==> config.mk <==
export PLATFORM = asap7
export DESIGN_NAME = im_loader
export DESIGN_NICKNAME = d
export VERILOG_FILES = /design/src/rtl/im_loader_pkg.sv /design/src/rtl/im_loader_word_assembler.sv /design/src/rtl/im_loader.sv
export SDC_FILE = /design/constraint.sdc
export NUM_CORES = 1
export LEC_CHECK = 0
export ABC_AREA = 0
export BUFFER_PORTS_ARGS = -buffer_cell BUFx2_ASAP7_75t_R
export CAP_MARGIN = 30
export CORE_MARGIN = 0.5
export CORE_UTILIZATION = 25
export CORNER = BC
export DETAILED_ROUTE_END_ITERATION = 10
export SETUP_SLACK_MARGIN = 15.0
export SKIP_LAST_GASP = 1
export SYNTH_ARGS = -nofsm -noshare
export SYNTH_HDL_FRONTEND = slang
export SYNTH_SLANG_ARGS = --single-unit
==> constraint.sdc <==
# times in ps, capacitances in fF
create_clock -name clk -period 300 [get_ports clk]
set_input_delay 15 -clock clk [delete_from_list [all_inputs] [get_ports clk]]
set_output_delay 15 -clock clk [all_outputs]
set_load 3 [all_outputs]
==> src/rtl/im_loader_pkg.sv <==
// Shared definitions for the instruction-memory loader: FSM state encoding
// and frame geometry constants.
package im_loader_pkg;

  typedef enum logic [2:0] {
    IDLE   = 3'd0,
    LEN_HI = 3'd1,
    LEN_LO = 3'd2,
    DATA   = 3'd3,
    CHK    = 3'd4,
    RUN    = 3'd5,
    ERR    = 3'd6
  } state_t;

  localparam int HDR_BYTES      = 2;
  localparam int LEN_W          = 8 * HDR_BYTES;
  localparam int BYTES_PER_WORD = 4;
  localparam int WORD_W         = 8 * BYTES_PER_WORD;
  localparam int BYTE_IDX_W     = $clog2(BYTES_PER_WORD);

  // States in which the loader consumes stream bytes.
  function automatic logic accepts_byte(input state_t s);
    return (s == LEN_HI) || (s == LEN_LO) || (s == DATA) || (s == CHK);
  endfunction

endpackage

==> src/rtl/im_loader_word_assembler.sv <==
// Packs a byte stream MSB-first into 32-bit words; word_valid pulses for one
// cycle after the last byte of each word is accepted.
module word_assembler
  import im_loader_pkg::*;
(
  input  logic              clk,
  input  logic              reset,
  input  logic              clear,
  input  logic              byte_valid,
  input  logic [7:0]        byte_data,
  output logic              word_done,
  output logic              word_valid,
  output logic [WORD_W-1:0] word
);

  localparam logic [BYTE_IDX_W-1:0] LAST_IDX = BYTE_IDX_W'(BYTES_PER_WORD - 1);
  localparam logic [BYTE_IDX_W-1:0] IDX_ONE  = BYTE_IDX_W'(1);

  logic [BYTE_IDX_W-1:0] byte_idx;
  logic [WORD_W-9:0]     shift;

  // Combinational strobe so the parent can register the word address on the same edge.
  assign word_done = byte_valid && (byte_idx == LAST_IDX);

  always_ff @(posedge clk or negedge reset) begin
    if (!reset) begin
      byte_idx   <= '0;
      shift      <= '0;
      word_valid <= 1'b0;
      word       <= '0;
    end else begin
      word_valid <= word_done;
      if (clear) begin
        byte_idx <= '0;
        shift    <= '0;
      end else if (byte_valid) begin
        byte_idx <= byte_idx + IDX_ONE;
        shift    <= {shift[WORD_W-17:0], byte_data};
        if (word_done) word <= {shift, byte_data};
      end
    end
  end

endmodule

==> src/rtl/im_loader.sv <==
// Framed byte-stream program loader: fills instruction memory from word 0,
// holds the core in reset while loading and releases it on a good checksum.
module im_loader
  import im_loader_pkg::*;
#(
  parameter int IM_DEPTH = 1024,
  parameter int ADDR_W   = $clog2(IM_DEPTH)
) (
  input  logic              clk,
  input  logic              reset,
  input  logic              in_valid,
  input  logic [7:0]        in_data,
  output logic              in_ready,
  input  logic              halt_sig,
  output logic              im_we,
  output logic [ADDR_W-1:0] im_addr,
  output logic [WORD_W-1:0] im_wdata,
  output logic              cpu_reset,
  output logic              done,
  output logic              error
);

  localparam logic [ADDR_W:0]    IDX_ONE = (ADDR_W + 1)'(1);
  localparam logic [LEN_W-1:0]   DEPTH_N = LEN_W'(IM_DEPTH);

  state_t            state, state_next;
  logic [7:0]        len_hi;
  logic [7:0]        xor_acc;
  logic [ADDR_W:0]   n_words;
  logic [ADDR_W:0]   word_idx;
  logic [LEN_W-1:0]  n_in;
  logic              hs;
  logic              data_hs;
  logic              word_done;
  logic              last_word;

  assign in_ready  = accepts_byte(state);
  assign cpu_reset = (state != RUN);
  assign done      = (state == RUN);
  assign error     = (state == ERR);

  assign hs        = in_valid && in_ready;
  assign data_hs   = hs && (state == DATA);
  assign n_in      = {len_hi, in_data};
  assign last_word = (word_idx + IDX_ONE) == n_words;

  word_assembler u_word_assembler (
    .clk        (clk),
    .reset      (reset),
    .clear      (state == IDLE),
    .byte_valid (data_hs),
    .byte_data  (in_data),
    .word_done  (word_done),
    .word_valid (im_we),
    .word       (im_wdata)
  );

  always_ff @(posedge clk or negedge reset) begin
    if (!reset) state <= IDLE;
    else        state <= state_next;
  end

  always_comb begin
    state_next = state;
    case (state)
      IDLE:   state_next = LEN_HI;
      LEN_HI: if (hs) state_next = LEN_LO;
      LEN_LO: begin
        if (hs) begin
          if (n_in > DEPTH_N)   state_next = ERR;
          else if (n_in == '0)  state_next = CHK;
          else                  state_next = DATA;
        end
      end
      DATA:   if (word_done && last_word) state_next = CHK;
      CHK:    if (hs) state_next = (in_data == xor_acc) ? RUN : ERR;
      RUN:    if (halt_sig) state_next = IDLE;
      ERR:    state_next = ERR;
      default: state_next = IDLE;
    endcase
  end

  // Frame bookkeeping; memory contents themselves are never touched here.
  always_ff @(posedge clk or negedge reset) begin
    if (!reset) begin
      len_hi   <= '0;
      n_words  <= '0;
      xor_acc  <= '0;
      word_idx <= '0;
      im_addr  <= '0;
    end else begin
      if (state == IDLE) begin
        xor_acc  <= '0;
        word_idx <= '0;
      end else if (hs && (state != CHK)) begin
        xor_acc <= xor_acc ^ in_data;
      end
      if (hs && (state == LEN_HI)) len_hi  <= in_data;
      if (hs && (state == LEN_LO)) n_words <= n_in[ADDR_W:0];
      if (word_done) begin
        im_addr  <= word_idx[ADDR_W-1:0];
        word_idx <= word_idx + IDX_ONE;
      end
    end
  end

endmodule

Word-level counts from Yosys, hierarchy flattened
Cells that the tools add are included.

Register bits after elaboration: 110. Bits of input ports: 12. Output and inout port bits: 47.

Equality and inequality tests: 16. Add/sub/neg operators: 2. Bitwise operators: 2. Order comparisons: 1. Reductions and logical operators: 17. Muxes and demuxes: 17.

Operators with widths (count): $mux 24 (2); $mux 11 (2); $mux 3 (7); $pmux 3 s7 (1); $gt 16x11->1 const B (1); $logic_not 16->1 (1); $mux 8 (2); $add 11x1->11 const B (1); $eq 11x11->1 (1); $eq 3x3->1 const B (3); $eq 8x8->1 (1); $ne 2x2->1 const B (4); $xor 8x8->8 (1); $logic_and 1x1->1 (7); $eq 3x2->1 const B (2); $mux 2 (3); $ne 3x3->1 const B (2); $reduce_bool 2->1 (3); $reduce_and 5->1 (1); $eq 3x1->1 const B (1); $logic_not 3->1 (1); $logic_or 1x1->1 (3); $reduce_and 3->1 (1); $add 2x1->2 const B (1); 3 further kinds (3).

Depth between registers and ports, before layout
Depth after elaboration: 10. Mapped depth: 9. Depth with buffers taken out: 7.

By module
A second synthesis with hierarchy kept.

Cells, all modules: 562. Area, all modules: 84.054 sq um.

Modules (own cells, without submodules): im_loader (instances 1, area an instance 43.973 sq um, cells an instance 300); word_assembler (instances 1, area an instance 40.080 sq um, cells an instance 262).

Worst setup path before layout
OpenSTA, ideal clock, no wires.

Path kind: reg2reg. Start point: register word_idx[4]. End point: register state[1]. Setup slack: 72.2 ps. Stages on the path, launching flop included: 9. Clock period less this slack: 227.8 ps. Data required time: 294.4 ps. Library setup time: 5.6 ps. Data arrival time: 222.2 ps. Path through: DFFASRHQNx1 BUFx6f OR5x1 BUFx6f OR3x1 AO221x1 OR4x1 OA211x2 OR3x2.

Longest elaborated chain between the ends: 5.

Ends and longest elaborated chain: start: declaration (line im_loader.sv:30) `logic [ADDR_W:0] word_idx;`; start signal: assignment (line im_loader.sv:102) `word_idx <= word_idx + IDX_ONE;`; $add 11x1->11 (line im_loader.sv:45) `assign last_word = (word_idx + IDX_ONE) == n_words;`; $eq 11x11->1 (line im_loader.sv:45); $logic_and 1x1->1 (line im_loader.sv:75) `DATA: if (word_done && last_word) state_next = CHK;`; $ne 2x1->1 (no source line); $reduce_and 5->1 (no source line); end signal: assignment (line im_loader.sv:60) `else state <= state_next;`; end: declaration (line im_loader.sv:26) `state_t state, state_next;`.

No other way between the ends. A chain may end at the register's enable or synchronous reset.

Final worst setup path
Start point: register state[2]. End point: register u_word_assembler.word[29].

Longest elaborated chain between the ends: 8.

Ends and longest elaborated chain: $eq 3x1->1 or $eq 3x2->1 (tied branches) (line im_loader_pkg.sv:23) `return (s == LEN_HI) || (s == LEN_LO) || (s == DATA) || (s == CHK);`; $logic_or 1x1->1 (3 in series) (line im_loader_pkg.sv:23); $logic_and 1x1->1 (line im_loader.sv:42) `assign hs = in_valid && in_ready;`; $logic_and 1x1->1 (line im_loader.sv:43) `assign data_hs = hs && (state == DATA);`; $logic_and 1x1->1 (line im_loader_word_assembler.sv:23) `assign word_done = byte_valid && (byte_idx == LAST_IDX);`; $reduce_and 3->1 (no source line) *; end signal: assignment (line im_loader_word_assembler.sv:39) `if (word_done) word <= {shift, byte_data};`; end: declaration (line im_loader_word_assembler.sv:13) `output logic [WORD_W-1:0] word`.

Every way passes the cells marked *; elsewhere a longest branch is shown, timed or not.

==> metrics.txt <==
# TYPE chip_impl_metric gauge
chip_impl_metric{name="pwr_density_cell",unit="nW/um^2"} 20900
chip_impl_metric{name="drt-vias-per-instance",unit=""} 6.31
chip_impl_info{name="grt_setup_unrepaired",value="false"} 1
chip_impl_metric{name="finalMaxSlewViolations",unit=""} 0
chip_impl_metric{name="wirelength",unit="mm"} 1.69
chip_impl_metric{name="die-height",unit="um"} 19.1
chip_impl_info{name="cts_tree",value="done"} 1
chip_impl_metric{name="power.net_switching",unit="uW"} 791
chip_impl_info{name="yosysMostFrequentCell",value="DFFASRHQNx1"} 1
chip_impl_metric{name="grt_use_m4",unit=""} 0.0162
chip_impl_metric{name="timing_hold_violations_final",unit=""} 0
chip_impl_metric{name="core",unit="sq um"} 320
chip_impl_metric{name="timing_worst_slew_pin_value",unit="ps"} 105
chip_impl_metric{name="pwr-share-clk",unit=""} 0.161
chip_impl_metric{name="sequentialPowerShare",unit=""} 0.390
chip_impl_metric{name="globalRouteTotalUtil",unit=""} 0.0587
chip_impl_info{name="grt-busiest-layer",value="M2"} 1
chip_impl_metric{name="switching_share",unit=""} 0.388
chip_impl_info{name="setup.worst_path.class",value="reg2reg"} 1
chip_impl_metric{name="synthesis.area_per_instance",unit="sq um"} 0.147
chip_impl_info{name="hold_path_class",value="in2reg"} 1
chip_impl_metric{name="timing.critical_path.required",unit="ps"} 340
chip_impl_metric{name="fp-row-count",unit=""} 66
chip_impl_metric{name="drv_cap",unit=""} 0
chip_impl_metric{name="synthToLayoutAreaGrowth",unit="%"} 19.5
chip_impl_metric{name="clockBufferDepth",unit=""} 2
chip_impl_metric{name="detail_route.iter0.violations",unit=""} 186
chip_impl_info{name="critPathCaptureType",value="flop"} 1
chip_impl_metric{name="pin_count",unit=""} 59
chip_impl_metric{name="total_via_count_in_the_routed_design",unit=""} 5508
chip_impl_info{name="outcome",value="finished clean"} 1
chip_impl_metric{name="timing.hold.ws",unit="ps"} 3.32
chip_impl_metric{name="remaining_drc_errors",unit=""} 0
chip_impl_metric{name="yosys_warnings",unit=""} 1
chip_impl_metric{name="layoutNonFillerInstCount",unit=""} 873
chip_impl_metric{name="mapped_cells",unit=""} 555
chip_impl_metric{name="setup_slack",unit="ps"} 48.1
chip_impl_metric{name="placement_setup_slack",unit="ps"} 54.4
chip_impl_metric{name="use_m3",unit=""} 0.110
chip_impl_metric{name="htree_levels",unit=""} 3
chip_impl_metric{name="vdd.ir_drop.worst",unit="mV"} 4.79
chip_impl_metric{name="die_footprint",unit="sq um"} 364
chip_impl_info{name="post_synth_main_area_contributors",value="DFFASRHQNx1, AO21x1, NAND2x1"} 1
chip_impl_metric{name="initial_drt_pass_iterations",unit=""} 4
chip_impl_metric{name="max_freq",unit="MHz"} 3970
chip_impl_metric{name="drt-wirelength-per-cell",unit="um"} 1.94
chip_impl_metric{name="crit_arrival",unit="ps"} 292
chip_impl_metric{name="count_of_nets_left_with_antenna_violations_after_detail_routing",unit=""} 0
chip_impl_metric{name="total_leakage_power",unit="nW"} 48.4
chip_impl_metric{name="clock_latency",unit="ps"} 53
chip_impl_metric{name="finalCritPeriodShare",unit=""} 0.840
chip_impl_metric{name="cts_made_buffers",unit=""} 9
chip_impl_metric{name="synthesis.area",unit="sq um"} 81.6
chip_impl_metric{name="fin_skew",unit="ps"} 4.16
chip_impl_metric{name="netlist-cell-type-count",unit=""} 29
chip_impl_metric{name="fin_setup_tns",unit="ps"} 0
chip_impl_metric{name="synth_sequential_area_ratio",unit=""} 0.511
chip_impl_metric{name="fraction_of_registers_with_async_set_reset",unit=""} 1.00
chip_impl_metric{name="timing.final.setup_violations",unit=""} 0
chip_impl_info{name="ctsRootBufferMaster",value="BUFx4"} 1
chip_impl_metric{name="cp_max_fo",unit=""} 33
chip_impl_metric{name="yosysTopAreaCellShare",unit=""} 0.511
chip_impl_metric{name="postSynthRegisterBits",unit=""} 110
chip_impl_metric{name="via_count_of_the_first_global_routing_pass",unit=""} 5054
chip_impl_metric{name="fin_crit",unit="ps"} 252
chip_impl_info{name="yosys_most_used_dff",value="DFFASRHQNx1"} 1
chip_impl_metric{name="clock_sinks",unit=""} 110
chip_impl_info{name="critical_path.startpoint_type",value="flop"} 1
chip_impl_metric{name="design.final.nets",unit=""} 748
chip_impl_metric{name="place.gp.congestion",unit=""} 0.542
chip_impl_metric{name="worst_slew_margin_rel",unit=""} 0.671
chip_impl_metric{name="grt_start_max_net_pins",unit=""} 41
chip_impl_metric{name="initial_utilization",unit=""} 0.255
chip_impl_metric{name="power_report.internal_total",unit="mW"} 1.25
chip_impl_metric{name="clk_pin_slew_worst_setup_hold_paths",unit="ps"} 27
chip_impl_metric{name="global_route_wire_length_before_repair",unit="mm"} 2.67
chip_impl_metric{name="detailedPlacementHpwl",unit="mm"} 1.15
chip_impl_metric{name="grt.m2_usage",unit=""} 0.152
chip_impl_metric{name="drive_gt1_frac",unit=""} 0.306
chip_impl_metric{name="portBuffers",unit=""} 58
chip_impl_metric{name="die_width",unit="um"} 19.1
chip_impl_metric{name="gr-total-overflow",unit=""} 0
chip_impl_metric{name="pwr-share-comb",unit=""} 0.449
chip_impl_metric{name="number_of_placed_cells_counting_well_taps",unit=""} 836
chip_impl_info{name="synthDominantAreaCellType",value="DFFASRHQNx1"} 1
chip_impl_metric{name="ant_diodes",unit=""} 0
chip_impl_info{name="ys_top_cells_by_count",value="DFFASRHQNx1, INVx1, AO21x1, NAND2x1, OA21x2"} 1
[through the flow]
step | util | cell area, sq um | power (mW)
after floorplan | - | 86.4 | 1.57
after global placement | 0.291 | 93.3 | 1.71
after detailed placement | 0.291 | 93.3 | 1.72
after CTS | 0.305 | 97.6 | 2.05
after global routing | 0.305 | 97.6 | 2.12
final | 0.305 | 97.6 | 2.04
[logic make-up (layout without fill, tap and decap cells)]
logic type      Yosys count  in the layout  synth area share
simple gates            169            169             0.187
flops                   110            110             0.511
buf+inv                 109            186            0.0736
other cells               1            110          0.000536
xor+xnor                 27             27            0.0532
compound gates          139            139             0.175
[layout by cell type (no fill, tap or decap), drive strengths merged, types with 14 or more instances in the layout]
| master | n |
|---|---|
| OR2 | 17 |
| DFFASRHQN | 110 |
| BUF | 105 |
| XOR2 | 14 |
| OA211 | 18 |
| INV | 76 |
| TIEHI | 110 |
| OA21 | 38 |
| AND2 | 14 |
| OR3 | 19 |
| NAND2 | 49 |
| AND3 | 29 |
| AO21 | 53 |
| OAI21 | 20 |
| NOR2 | 20 |
[worst max-delay path, stage by stage, from the launching register on]
cell and delay [ps]:
DFFASRHQNx1 74, AND4x1 24, NAND2x1 39, INVx1 17, BUFx3 34, NAND2x1 18, OA21x2 18
[routing by layer]
metal / part of all wire / wire length, um
M3: 0.46 / 784
M6: 0 / 0
M5: 0.012 / 21
M4: 0.080 / 136
M7: 0 / 0
M2: 0.44 / 751
[layout make-up]
cell class,instances,area (sq um)
inverters,74,3.24
repair buffers,96,7.30
multi-input cells,335,33.9
flip-flops and latches,110,41.7
tie cells,110,4.81
clock buffers,9,0.919
fillers,1536,223
clock inverters,7,1.87
well taps,132,3.85
[what timing repair did]
action / 4_1_cts / 5_1_grt
setup buffers: 0 / 0
resized for setup: 0 / 0
hold endpoints to repair: 63 / 0
hold buffers: 21 / 0
[flip-flops by register name, summed over array words and instances (netlist names), 3 cells and up]
| signal | count |
|---|---|
| len_hi | 8 |
| u_word_assembler.shift | 24 |
| im_addr | 10 |
| word_idx | 11 |
| n_words | 11 |
| xor_acc | 8 |
| u_word_assembler.word | 32 |
| state | 3 |
[worst paths after layout]
kind	from	endpoint	slack, ps	cells past startpoint
min in group asynchronous	reset	u_word_assembler.byte_idx[1]	5	4
min reg2reg	im_addr[9]	im_addr[9]	40	1
min	in_data[1]	u_word_assembler.word[1]	3	4
max	state[2]	u_word_assembler.word[29]	48	6
max reg2reg	state[2]	u_word_assembler.word[29]	48	6
max in group asynchronous	reset	word_idx[3]	254	4
[power by group through the flow]
stage / clock network (mW) / logic (mW) / registers, mW
6_report: 0.328 / 0.915 / 0.795
5_1_grt: 0.348 / 0.962 / 0.806
4_1_cts: 0.332 / 0.919 / 0.796
3_5_place_dp: 0 / 0.908 / 0.810
3_3_place_gp: 0 / 0.904 / 0.809
2_1_floorplan: 0 / 0.785 / 0.786
Note: power is estimated with default switching activity, not from simulation.
